<file path="config.mk">
export PLATFORM = asap7
export DESIGN_NAME = safe_zone_round
export DESIGN_NICKNAME = d
export VERILOG_FILES = /design/src/rtl/safe_zone_round.sv
export SDC_FILE = /design/constraint.sdc
export NUM_CORES = 1
export LEC_CHECK = 0
export BUFFER_PORTS_ARGS = -buffer_cell BUFx4_ASAP7_75t_R
export CORE_AREA = 1 1 9.7 9.9
export CORNER = BC
export CTS_CLUSTER_DIAMETER = 5
export DETAILED_ROUTE_END_ITERATION = 8
export DIE_AREA = 0 0 10.7 10.9
export PLACE_DENSITY_LB_ADDON = 0.2
export RECOVER_POWER = 100
export SLEW_MARGIN = 20
export SYNTH_ARGS = -nofsm -noshare
export SYNTH_HDL_FRONTEND = slang
export SYNTH_SLANG_ARGS = --single-unit
</file>
<file path="constraint.sdc">
# times in ps, capacitances in fF
create_clock -name clk -period 360 [get_ports clk]
set_input_delay 72 -clock clk [delete_from_list [all_inputs] [get_ports clk]]
set_output_delay 72 -clock clk [all_outputs]
set_load 1 [all_outputs]
</file>
<file path="src/rtl/safe_zone_round.sv">
// ============================================================
// safe_zone_round: safe-zone level generator and round timer
// Revision 1.0
// ============================================================
`default_nettype none

module safe_zone_round #(
   parameter int          SCREEN_W    = 640,
   parameter int          SCREEN_H    = 480,
   parameter int          ZONE_SIZE   = 64,
   parameter int          ROUND_TICKS = 300,
   parameter int          GEN_CYCLES  = 16,
   parameter logic [15:0] LFSR_SEED   = 16'hACE1,
   localparam int         X_W         = $clog2(SCREEN_W),
   localparam int         Y_W         = $clog2(SCREEN_H),
   localparam int         T_W         = $clog2(ROUND_TICKS + 1)
) (
   input  logic           clk,
   input  logic           rst_n,
   input  logic           i_regenerate_level,
   input  logic           i_game_running,
   input  logic           i_tick,
   input  logic [X_W-1:0] i_player_x,
   input  logic [Y_W-1:0] i_player_y,
   output logic           o_ready,
   output logic           o_round_ended,
   output logic           o_is_win,
   output logic [X_W-1:0] o_zone_x,
   output logic [Y_W-1:0] o_zone_y,
   output logic [T_W-1:0] o_time_left
);

   localparam int           C_W    = $clog2(GEN_CYCLES + 1);
   localparam logic [X_W:0] X_MAX  = (X_W + 1)'(SCREEN_W - ZONE_SIZE);
   localparam logic [Y_W:0] Y_MAX  = (Y_W + 1)'(SCREEN_H - ZONE_SIZE);
   localparam logic [X_W:0] ZONE_X = (X_W + 1)'(ZONE_SIZE);
   localparam logic [Y_W:0] ZONE_Y = (Y_W + 1)'(ZONE_SIZE);

   typedef enum logic [1:0] {
      ST_GEN   = 2'd0,
      ST_RUN   = 2'd1,
      ST_ENDED = 2'd2
   } state_t;

   state_t         state;
   logic [15:0]    lfsr;
   logic [15:0]    lfsr_next;
   logic [C_W-1:0] gen_cnt;
   logic [X_W-1:0] cand_x;
   logic [Y_W-1:0] cand_y;
   logic           cand_ok;
   logic           gen_done;
   logic           tick_go;
   logic           inside_x;
   logic           inside_y;

   always_comb begin
      lfsr_next = {1'b0, lfsr[15:1]} ^ (lfsr[0] ? 16'hB400 : 16'h0000);
      cand_x    = lfsr[X_W-1:0];
      cand_y    = lfsr[15 -: Y_W];
      cand_ok   = ({1'b0, cand_x} <= X_MAX) && ({1'b0, cand_y} <= Y_MAX);
      gen_done  = (gen_cnt == C_W'(GEN_CYCLES));
      tick_go   = i_tick && i_game_running && (o_time_left != '0);
      // Extra top bit keeps zone_x+ZONE_SIZE from wrapping near the right edge
      inside_x  = ({1'b0, i_player_x} >= {1'b0, o_zone_x}) &&
                  ({1'b0, i_player_x} <  ({1'b0, o_zone_x} + ZONE_X));
      inside_y  = ({1'b0, i_player_y} >= {1'b0, o_zone_y}) &&
                  ({1'b0, i_player_y} <  ({1'b0, o_zone_y} + ZONE_Y));
   end

   always_ff @(posedge clk or negedge rst_n) begin
      if (!rst_n) begin
         state         <= ST_GEN;
         lfsr          <= LFSR_SEED;
         gen_cnt       <= '0;
         o_zone_x      <= '0;
         o_zone_y      <= '0;
         o_time_left   <= T_W'(ROUND_TICKS);
         o_ready       <= 1'b0;
         o_round_ended <= 1'b0;
         o_is_win      <= 1'b0;
      end else begin
         lfsr          <= (lfsr_next == 16'h0000) ? LFSR_SEED : lfsr_next;
         o_round_ended <= 1'b0;
         o_is_win      <= 1'b0;
         // Regenerate wins over everything, including a same-cycle expiry
         if (i_regenerate_level) begin
            state   <= ST_GEN;
            gen_cnt <= '0;
            o_ready <= 1'b0;
         end else begin
            case (state)
               ST_GEN: begin
                  if (!gen_done) begin
                     gen_cnt <= gen_cnt + C_W'(1);
                  end
                  if (gen_done && cand_ok) begin
                     o_zone_x    <= cand_x;
                     o_zone_y    <= cand_y;
                     o_time_left <= T_W'(ROUND_TICKS);
                     o_ready     <= 1'b1;
                     state       <= ST_RUN;
                  end
               end
               ST_RUN: begin
                  if (tick_go) begin
                     o_time_left <= o_time_left - T_W'(1);
                     if (o_time_left == T_W'(1)) begin
                        o_round_ended <= 1'b1;
                        o_is_win      <= inside_x && inside_y;
                        state         <= ST_ENDED;
                     end
                  end
               end
               ST_ENDED: begin
                  state <= ST_ENDED;
               end
               default: begin
                  state   <= ST_GEN;
                  o_ready <= 1'b0;
               end
            endcase
         end
      end
   end

endmodule

`default_nettype wire

</file>
* Word-level counts from Yosys, hierarchy flattened
Index checks and enable logic that the tools add are counted. W data, S select, Z words.
Storage, ports and cells: register bits 54, latch bits 0, memory bits (writable) 0, bits in read-only memories 0, bits of input ports 24, logic and storage cells 74, memories 0
Cells by class: $add $sub $neg 4, multiply operators 0, div/mod/pow operators 0, $lt $le $gt $ge 6, equality and inequality tests 11, shift-type cells 0, multiplexer cells 24, bitwise gates (word level) 2, reductions and logical operators 18
Operator list (number):
- $mux W16 | 2
- $mux W9 | 2
- $pmux W9 S2 | 1
- $logic_not A16 Y1 | 1
- $xor A15 B16 Y16 | 1
- $mux W5 | 3
- $add A10 B7 Y11 const B | 1
- $lt A10 B11 Y1 | 1
- $add A9 B7 Y10 const B | 1
- $ge A10 B10 Y1 | 1
- $le A10 B10 Y1 const B | 1
- $lt A9 B10 Y1 | 1
- $mux W1 | 10
- $eq A9 B1 Y1 const B | 1
- $ge A9 B9 Y1 | 1
- $le A9 B9 Y1 const B | 1
- $ne A3 B3 Y1 const B | 3
- $reduce_bool A9 Y1 | 1
- $sub A9 B1 Y9 const B | 1
- $mux W2 | 4
- $logic_and A1 B1 Y1 | 7
- $ne A2 B2 Y1 const B | 3
- $pmux W2 S3 | 1
- $reduce_and A3 Y1 | 2
- 12 further kinds | 14

* Longest topological paths before layout
Gate-level depths: netlist (run 1).
depth after elaboration 8, gate-level depth with buffers 8

* Least setup slack after synthesis (run 1)
OpenSTA, ideal clock, no wires.
path type input-to-reg, start point input port i_player_x[5], end point register o_is_win, setup time 15.1 ps, arrival 198.0 ps, slack 146.9 ps, cell stages on the path 6, path buffers 0, cells stage by stage XOR2x2 OA211x2 OA211x2 OA22x2 OAI21x1 AND5x1
On the way: word-level cells in the longest chain between the ends 7, elaborated cells between the ends (all ways) 8, classes of those cells order compare: 2; mux: 4; reduce/logical: 2
Ends and longest elaborated chain:
- from (decl) | line 23 | input logic [X_W-1:0] i_player_x,
- $lt A10 B11 Y1 or $ge A10 B10 Y1 (tied branches) | line 66, 65
- $logic_and A1 B1 Y1 * | line 65 | inside_x = ({1'b0, i_player_x} >= {1'b0, o_zone_x}) &&
- $logic_and A1 B1 Y1 * | line 110 | o_is_win <= inside_x && inside_y;
- $mux W1 * | line 108 | if (o_time_left == T_W'(1)) begin
- $mux W1 * | line 106 | if (tick_go) begin
- $mux W1 * | line 92 | case (state)
- $mux W1 * | line 87 | if (i_regenerate_level) begin
- to (signal assigned) | line 110
- to (decl) | line 27 | output logic o_is_win,
Mark *: on every way between the ends. The rest lies on a longest branch, timed or not. A chain may end at the register's enable or synchronous reset.

* Worst setup path after layout (run 1)
start point register lfsr[0], end point register o_zone_x[7]
On the way: word-level cells in the longest chain between the ends 4
Ends and longest elaborated chain:
- from (decl) | line 46 | logic [15:0] lfsr;
- from (signal assigned) | line 83 | lfsr <= (lfsr_next == 16'h0000) ? LFSR_SEED : lfsr_next;
- $le A10 B10 Y1 | line 61 | cand_ok = ({1'b0, cand_x} <= X_MAX) && ({1'b0, cand_y} <= Y_MAX);
- $logic_and A1 B1 Y1 | line 61
- $logic_and A1 B1 Y1 | line 97 | if (gen_done && cand_ok) begin
- $reduce_and A3 Y1 (no line)
- to (signal assigned) | line 98 | o_zone_x <= cand_x;
- to (decl) | line 28 | output logic [X_W-1:0] o_zone_x,
No other way between the ends.

==> qor.yml, run 1 <==
dp_hpwl_um: 623
fin_crit_sh_pct: 79.3
hold_viol: 0
synth_area_leaders: "DFFASRHQNx1 43%, NAND2x1 6.6%, XOR2x2 4.6%, INVx1 4.6%, OA21x2 4.5%"
syn_area_um2: 45.0
cp_max_fo: 32
syn_area_per_cell_um2: 0.143
finalWeightedCongestion: 0.554
clock.fmax_mhz: 3500
slew_headroom_pct: 37.7
grt_pass1_vias: 2910
detail-route-antenna-nets: 0
core_area_um2: 74.6
cts_buffers: 5
cts_resized: 0
clockBufferDepth: 2
fin_tns_setup_ps: 0
die_area_um2: 117
cp.required_ps: 389
p_clk_share_pct: 30.0
cts_hold_buf: 0
async_flop_share_pct: 100
synthCells: 315
design_power_total_uw: 332
netlist.area_leader.share_pct: 43.0
p_int_uw: 216
placed_cell_area_um2: 53.3
ys_warn_count: 1
power_frac_seq_pct: 49.0
worstSetupEndpointType: "flop"
design_area_um2: 53.6
crit_path_cell_trace: "AND2x2, AO21x1, AO21x1, AND5x1, OA21x2"
antenna_cells: 0
netlist.top_cell.by_area: "DFFASRHQNx1"
critPathMaxStageDelay_ps: 105
path_clk_slew_ps: 37
wl_per_cell_um: 1.67
ys_types: 33
rsz0062_at_grt: "no"
initial_core_util_pct: 60.2
numClockSinks: 51
maxCapViolCount: 0
slowest_stage: "AND5x1"
cp_common_cell: "AO21x1"
num_vias: 3186
io_buffers: 54
grt_overflow: 0
die_y_um: 10.9
slew_violations: 0
io_pins: 55
postCtsSetupBuffers: 0
ys_seq_elements: 51
status: "finished clean"
drt_iter0_drc: 88
combPwrFrac_pct: 21.0
cts_tree: "done"
drt_wl_total_um: 797
p_sw_uw: 115
areaGrowthSynthToFinish_pct: 19.2
drive_gt1_share_pct: 36.1
worstSetupStartpointType: "flop"
synthFlopType: "DFFASRHQNx1"
viasPerCell: 6.68
die_w_um: 10.7
arrival_ps: 314
min_period_ps: 285
drtPass1Iterations: 3
p_leak_uw: 0.0301
yosysSeqAreaShare_pct: 43.0
drc: 0
synth.top_cells.by_count: "51 x DFFASRHQNx1, 47 x INVx1, 34 x NAND2x1"
worst_skew_pair.late_latency_ps: 44
layout.cells.non_filler: 477
grt_first_pass_wirelength_mm: 1.30
grt_usage_pct: 8.44
tightest_slew_ps: 199
finClkSkew_ps: 5.90
nNetsFinal: 436
hold_class: "reg2reg"
cts_root_buffer: "BUFx2"
cellPowerDensity_nw_per_um2: 6190
num_rows: 32
timing.reg2reg.setup_slack_ps: 75
htree_num_levels: 2
dpl.cell_count: 469
critical_path_class: "reg2reg"
p_sw_share_pct: 34.8
finalSetupViolCount: 0
vdd_drop_max_v: 0.00199
synth_most_common_cell: "DFFASRHQNx1"
grt_start_max_net_pins: 52
cell type report:
cell class,count,area (µm²)
clock buffer,5,0.365
clock inverter,3,0.277
fill,401,21.1
inverter,47,2.06
multi-input combinational,202,22.0
sequential,51,19.3
tap,64,1.87
tie,51,2.23
timing repair buffer,54,5.48
sequential cells by signal, summed over array words and instances (netlist names):
| name | cells |
|---|---|
| o_round_ended | 1 |
| state | 2 |
| o_time_left | 9 |
| o_ready | 1 |
| gen_cnt | 5 |
| o_is_win | 1 |
| o_zone_y | 7 |
| o_zone_x | 9 |
| lfsr | 16 |
worst paths after layout:
kind                       startpoint              to  cells past startpoint
min in group asynchronous       rst_n      gen_cnt[0]                      1
max                           lfsr[0]     o_zone_x[7]                      5
max reg2reg                   lfsr[0]     o_zone_x[7]                      5
min                          lfsr[10]         lfsr[9]                      1
min reg2reg                  lfsr[10]         lfsr[9]                      1
max in group asynchronous       rst_n  o_time_left[5]                      1
metal layers:
| layer | vias up | global-route usage [%] | routed length [µm] |
|---|---|---|---|
| M1 | 1210 | - | - |
| M2 | 1727 | 19.6 | 283 |
| M3 | 208 | 16.8 | 403 |
| M4 | 41 | 2.09 | 77 |
| M5 | 0 | 2.87 | 33 |
| M6 | 0 | 0 | 0 |
| M7 | - | 0 | 0 |
cell families after synthesis:
kind of cell	after synthesis	share of synthesized area (%)
xor gates and xnor gates	21	7.53
AOI/OAI and AO/OA	76	18.8
and+or+nand+nor	94	20.1
DFF	51	43.0
adders and majority gates	11	3.21
other	1	0.0973
buffers and inverters	61	7.27
stage by stage:
step,util (%),hold slack [ps],setup WS [ps]
2_1_floorplan,-,37.7,147
4_1_cts,72.3,35.2,120
3_3_place_gp,71.4,39.3,127
5_1_grt,71.8,37.3,66.2
6_report,71.8,34.8,74.7
3_5_place_dp,71.4,39.5,125
power groups by stage:
| stage | clock [µW] | sequential [µW] | combinational [µW] |
|---|---|---|---|
| after floorplan | 0 | 164 | 44.3 |
| after global placement | 0 | 167 | 69.0 |
| after detailed placement | 0 | 168 | 69.4 |
| after CTS | 100 | 163 | 69.6 |
| after global routing | 105 | 163 | 72.9 |
| final | 99.5 | 163 | 69.6 |
cell usage in the layout, fill, tap and decap left out:
cell type / synthesis / layout
TIEHIx1: 1 / 51
AND5x1: 5 / 7
AO22x1: 3 / 3
OA211x2: 14 / 14
XNOR2x1: 1 / 1
DFFASRHQNx1: 51 / 51
OA221x2: 1 / 1
OA21x2: 20 / 20
AOI21x1: 4 / 4
INVx1: 47 / 47
AND4x1: 7 / 7
OAI21x1: 8 / 8
BUFx2: 9 / 6
AND3x1: 13 / 13
MAJx2: 11 / 11
AOI22x1: 1 / 1
INVx5: 0 / 2
XOR2x2: 13 / 13
NAND3x1: 2 / 2
XNOR2x2: 7 / 7
OR2x2: 5 / 5
AND2x2: 13 / 13
AO21x1: 15 / 15
BUFx4: 0 / 53
INVx3: 0 / 1
OR4x1: 1 / 1
AO22x2: 1 / 1
AO32x1: 6 / 6
NOR2x1: 2 / 2
OR3x1: 10 / 10
OA22x2: 2 / 2
AO221x1: 1 / 1
NAND2x1: 34 / 34
worst max-delay path: cells and delay by family, from the launching register on:
| kind | cells | cell delay [ps] |
|---|---|---|
| simple gates | 2 | 128 |
| compound gates | 3 | 66 |
| flops | 1 | 66 |
Note: power is estimated with default switching activity, not from simulation.
==> run 2: changes to the inputs <==
--- a/config.mk
+++ b/config.mk
@@ -6,11 +6,11 @@
 export NUM_CORES = 1
 export LEC_CHECK = 0
 export BUFFER_PORTS_ARGS = -buffer_cell BUFx4_ASAP7_75t_R
-export CORE_AREA = 1 1 9.7 9.9
+export CORE_AREA = 1 1 10.4 10.6
 export CORNER = BC
 export CTS_CLUSTER_DIAMETER = 5
 export DETAILED_ROUTE_END_ITERATION = 8
-export DIE_AREA = 0 0 10.7 10.9
+export DIE_AREA = 0 0 11.4 11.6
 export PLACE_DENSITY_LB_ADDON = 0.2
 export RECOVER_POWER = 100
 export SLEW_MARGIN = 20
==> constraint.sdc (replaced) <==
# times in ps, capacitances in fF
create_clock -name clk -period 260 [get_ports clk]
set_input_delay 52 -clock clk [delete_from_list [all_inputs] [get_ports clk]]
set_output_delay 52 -clock clk [all_outputs]
set_load 1 [all_outputs]
==> qor.yml, run 2 (synthesized netlist as in run 1, its figures left out) <==
clock.fmax_mhz: 4490  # +28%
num_vias: 3198  # +0.38%
core_area_um2: 88.3  # +18%
slew_violations: 0  # unchanged
clockBufferDepth: 2  # unchanged
finalWeightedCongestion: 0.554  # about the same
path_clk_slew_ps: 38  # about the same
drt-m2-wl_um: 308  # +8.8%
drive_gt1_share_pct: 36.5  # +0.37 points
grt_start_max_net_pins: 52  # unchanged
grt_usage_pct: 7.60  # -0.84 points
critical_path_class: "reg2reg"
die_y_um: 11.6  # +6.4%
postCtsSetupBuffers: 0  # unchanged
fin_tns_setup_ps: 0  # unchanged
largest_registers: "lfsr x16, o_time_left x9, o_zone_x x9"
wl_m4_um: 56  # -27%
hold_class: "in2reg"
grt_first_pass_wirelength_mm: 1.36  # +4.2%
antenna_cells: 0  # unchanged
cts_hold_buf: 0  # unchanged
dp_hpwl_um: 628  # +0.71%
cts_root_buffer: "BUFx2"
rsz0062_at_grt: "no"
wl_per_cell_um: 1.68  # +0.65%
cp.required_ps: 289  # -100 ps
p_leak_uw: 0.0304  # +1.3%
detail-route-antenna-nets: 0  # unchanged
nNetsFinal: 440  # +0.92%
final_common_cell: "BUFx4"
drc: 0  # unchanged
areaGrowthSynthToFinish_pct: 20.3
cts_resized: 0  # unchanged
final_cell_mix: "53 x BUFx4, 51 x DFFASRHQNx1, 51 x TIEHIx1"
cts_buffers: 5  # unchanged
n_fill_cell: 512  # +28%
grt_pass1_vias: 2996  # +3.0%
wl_m3_um: 417  # +3.5%
drt_wl_total_um: 819  # +2.8%
worst_skew_pair.late_latency_ps: 46  # about the same
numClockSinks: 51  # unchanged
finClkSkew_ps: 7.06  # +1.16 ps
design_power_total_uw: 463  # +40%
largest_reg_flops: 16  # unchanged
io_pins: 55  # unchanged
cts_tree: "done"
tightest_slew_ps: 193  # -6.88 ps
cp_max_fo: 32  # unchanged
drtPass1Iterations: 2  # -1
drt_iter0_drc: 81  # -8.0%
worstSetupStartpointType: "flop"
die_w_um: 11.4  # +6.5%
maxCapViolCount: 0  # unchanged
worstSetupEndpointType: "flop"
vdd_drop_max_v: 0.00312  # +57%
num_rows: 35  # +9.4%
grt_overflow: 0  # unchanged
htree_num_levels: 2  # unchanged
io_buffers: 54  # unchanged
cellPowerDensity_nw_per_um2: 8550  # +38%
status: "finished clean"
hold_viol: 0  # unchanged
largest_register: "lfsr"
viasPerCell: 6.57  # -1.7%
fin_crit_sh_pct: 85.7  # +6.4 points
slew_headroom_pct: 39.8  # +2.2 points
finalSetupViolCount: 0  # unchanged
die_area_um2: 132  # +13%
arrival_ps: 252  # -62 ps
initial_core_util_pct: 50.9  # -9.3 points
min_period_ps: 223  # -62.6 ps
run 2: cell count changes in the layout (fill, tap and decap cells not counted), sizes merged:
cell	change
BUF	+4
run 2: critical path, cell delays in order (launching register included):
cell	delay, ps
DFFASRHQNx1	58
AND4x1	29
OA21x2	17
OA21x2	18
AND5x1	32
BUFx6f	24
OA21x2	22
run 2: final cells by class:
cell class	instances	area, µm²	area share (%)
Inverter	47	2.06	3.80
Timing Repair Buffer	58	5.85	10.8
Tap cell	70	2.04	3.77
Sequential cell	51	19.3	35.7
Clock buffer	5	0.365	0.674
Clock inverter	3	0.277	0.512
Tie cell	51	2.23	4.12
Multi-Input combinational cell	202	21.9	40.6
run 2: where the power goes:
group | total [µW] | internal (µW) | switching, µW
Combinational | 99.9 | 53.0 | 46.9
Sequential | 222 | 211 | 11.6
Clock | 140 | 36.3 | 104
run 2: path summary, 6_finish.rpt:
path	from	to	slack (ps)	depth (start not counted)
min in group asynchronous	rst_n	o_time_left[7]	31	1
worst max register to register	lfsr[7]	o_zone_x[6]	37	6
max in group asynchronous	rst_n	lfsr[11]	142	1
worst max-delay path	lfsr[7]	o_zone_x[6]	37	6
worst min-delay path	i_regenerate_level	gen_cnt[0]	24	3
worst min register to register	lfsr[10]	lfsr[9]	34	1
run 2: metrics by stage:
step	instance area, µm²	hold WS, ps	utilization, %	instances	setup WS (ps)
after global routing	54.1	21.7	61.3	487	32.7
after floorplan	47.1	26.2	-	365	57.6
final	54.1	23.8	61.3	487	37.2
after detailed placement	53.9	39.4	61.0	479	45.5
after CTS	54.5	19.7	61.8	487	37.0
after global placement	53.9	39.3	61.0	479	46.5
run 2: layer usage:
| metal | GRT usage (%) | part of all wire [%] | vias up |
|---|---|---|---|
| M6 | 0 | 0 | 0 |
| M2 | 16.9 | 38 | 1782 |
| M4 | 1.60 | 6.8 | 43 |
| M3 | 16.0 | 51 | 156 |
| M7 | 0 | 0 | - |
| M5 | 2.52 | 4.4 | 0 |
| M1 | - | - | 1217 |
==> run 3: changes to the inputs <==
--- a/config.mk
+++ b/config.mk
@@ -13,6 +13,7 @@
 export DIE_AREA = 0 0 11.4 11.6
 export PLACE_DENSITY_LB_ADDON = 0.2
 export RECOVER_POWER = 100
+export REMOVE_ABC_BUFFERS = 1
 export SLEW_MARGIN = 20
 export SYNTH_ARGS = -nofsm -noshare
 export SYNTH_HDL_FRONTEND = slang
==> qor.yml, run 3 (synthesized netlist as in run 1, its figures left out) <==
die_y_um: 11.6  # unchanged
antenna_cells: 0  # unchanged
grt_overflow: 0  # unchanged
die_w_um: 11.4  # unchanged
tightest_slew_ps: 202  # +9.71 ps
worst_slack_ps: 37.9  # +0.670 ps
core_area_um2: 88.3  # unchanged
num_rows: 35  # unchanged
r2r_start: "o_time_left[0]"
drc: 0  # unchanged
rsz0062_at_grt: "no"
grt_pass1_vias: 2950  # -1.5%
cellPowerDensity_nw_per_um2: 8970  # +4.8%
min_from: "i_regenerate_level"
largest_register: "lfsr"
hold_viol: 0  # unchanged
final_cell_mix: "53 x BUFx4, 51 x DFFASRHQNx1, 51 x TIEHIx1"
n_fill_cell: 515  # +0.59%
pre_cts_ws_ps: 44.1  # -1.42 ps
status: "finished clean"
maxCapViolCount: 0  # unchanged
final_common_cell: "BUFx4"
cp_max_fo: 9  # -72%
drt-m2-wl_um: 315  # +2.3%
drive_gt1_share_pct: 36.3  # -0.15 points
viasPerCell: 6.55  # -0.23%
wl_m3_um: 402  # -3.6%
min_period_ps: 222  # -0.670 ps
largest_registers: "lfsr x16, o_time_left x9, o_zone_x x9"
num_vias: 3184  # -0.44%
worstSetupEndpointType: "flop"
critical_path_class: "reg2reg"
cts_buffers: 5  # unchanged
dp_hpwl_um: 632  # +0.67%
fin_tns_setup_ps: 0  # unchanged
cts_hold_buf: 0  # unchanged
utilization_pct: 61.4  # +0.15 points
hold_slack_ps: 26.3  # +2.52 ps
cts_resized: 0  # unchanged
worstSetupStartpointType: "flop"
areaGrowthSynthToFinish_pct: 20.6
multi_input_area_um2: 21.9  # unchanged
finalWeightedCongestion: 0.536  # -3.2%
design_area_um2: 54.2  # +0.24%
nNetsFinal: 439  # -0.23%
cts_tree: "done"
wl_m4_um: 62  # +11%
cts_root_buffer: "BUFx2"
largest_reg_flops: 16  # unchanged
arrival_ps: 253  # about the same
numClockSinks: 51  # unchanged
die_area_um2: 132  # unchanged
grt_first_pass_wirelength_mm: 1.34  # -0.81%
drtPass1Iterations: 4  # +2
slew_headroom_pct: 36.8  # -3.0 points
critPathLaunch: "o_time_left[0]"
slew_violations: 0  # unchanged
postCtsSetupBuffers: 0  # unchanged
clockBufferDepth: 2  # unchanged
io_pins: 55  # unchanged
drt_wl_total_um: 813  # -0.73%
grt_start_max_net_pins: 52  # unchanged
drt_iter0_drc: 38  # -53%
wl_per_cell_um: 1.67  # -0.53%
placed_cell_area_um2: 53.8  # -0.16%
p_leak_uw: 0.0306  # +0.57%
fin_crit_sh_pct: 85.4  # -0.26 points
vdd_drop_max_v: 0.00331  # +6.1%
seq_area_um2: 19.3  # unchanged
grt_usage_pct: 7.53  # -0.063 points
cp.required_ps: 291  # +2 ps
detail-route-antenna-nets: 0  # unchanged
finClkSkew_ps: 5.65  # -1.41 ps
initial_core_util_pct: 50.9  # unchanged
io_buffers: 54  # unchanged
finalSetupViolCount: 0  # unchanged
hold_class: "in2reg"
worst_skew_pair.late_latency_ps: 43  # -2 ps
path_clk_slew_ps: 33  # -5 ps
clock.fmax_mhz: 4500  # +0.30%
htree_num_levels: 2  # unchanged
## run 3: cell types whose count changed in the layout (fill, tap and decap cells not counted), sizes merged
cell	delta
INV	-2
BUF	+1
## run 3: cell type report
| cell class | count | share of cell area [%] |
|---|---|---|
| multi-input cells | 202 | 40.5 |
| well taps | 70 | 3.76 |
| tie cells | 51 | 4.11 |
| clock buffers | 7 | 1.43 |
| clock inverters | 1 | 0.134 |
| repair buffers | 57 | 10.6 |
| flip-flops and latches | 51 | 35.7 |
| inverters | 47 | 3.79 |
## run 3: power breakdown
part | switching (µW) | leakage [µW] | internal [µW]
clock network | 93.6 | 0.000647 | 72.2
registers | 14.3 | 0.00564 | 211
logic | 43.5 | 0.0243 | 52.0
total | 151 | 0.0306 | 335
## run 3: final timing paths
kind                                   to  slack (ps)  cells after the start
max in group asynchronous  o_time_left[8]         137                      1
hold reg to reg                   lfsr[3]          39                      1
min in group asynchronous      gen_cnt[0]          32                      1
hold / removal                 gen_cnt[0]          26                      3
setup / recovery           o_time_left[7]          38                      6
setup reg to reg           o_time_left[7]          38                      6
## run 3: through the flow
step / total power, µW / instances
detailed placement: 328 / 478
CTS: 490 / 486
floorplan: 284 / 351
global placement: 327 / 478
finish: 486 / 486
global route: 501 / 486
## run 3: critical path, stage by stage (launching register included)
cell	delay (ps)
DFFASRHQNx1	64
AND5x1	44
NAND2x1	9
AND3x1	16
OA211x2	32
OA211x2	32
AOI22x1	11
## run 3: per-layer routing
metal	vias to the layer above	global-route usage (%)	part of all wire, %
M7	-	0	0
M6	0	0	0
M5	0	2.34	4.1
M4	38	1.66	7.6
M3	162	15.2	49
M2	1768	17.6	39
M1	1216	-	-
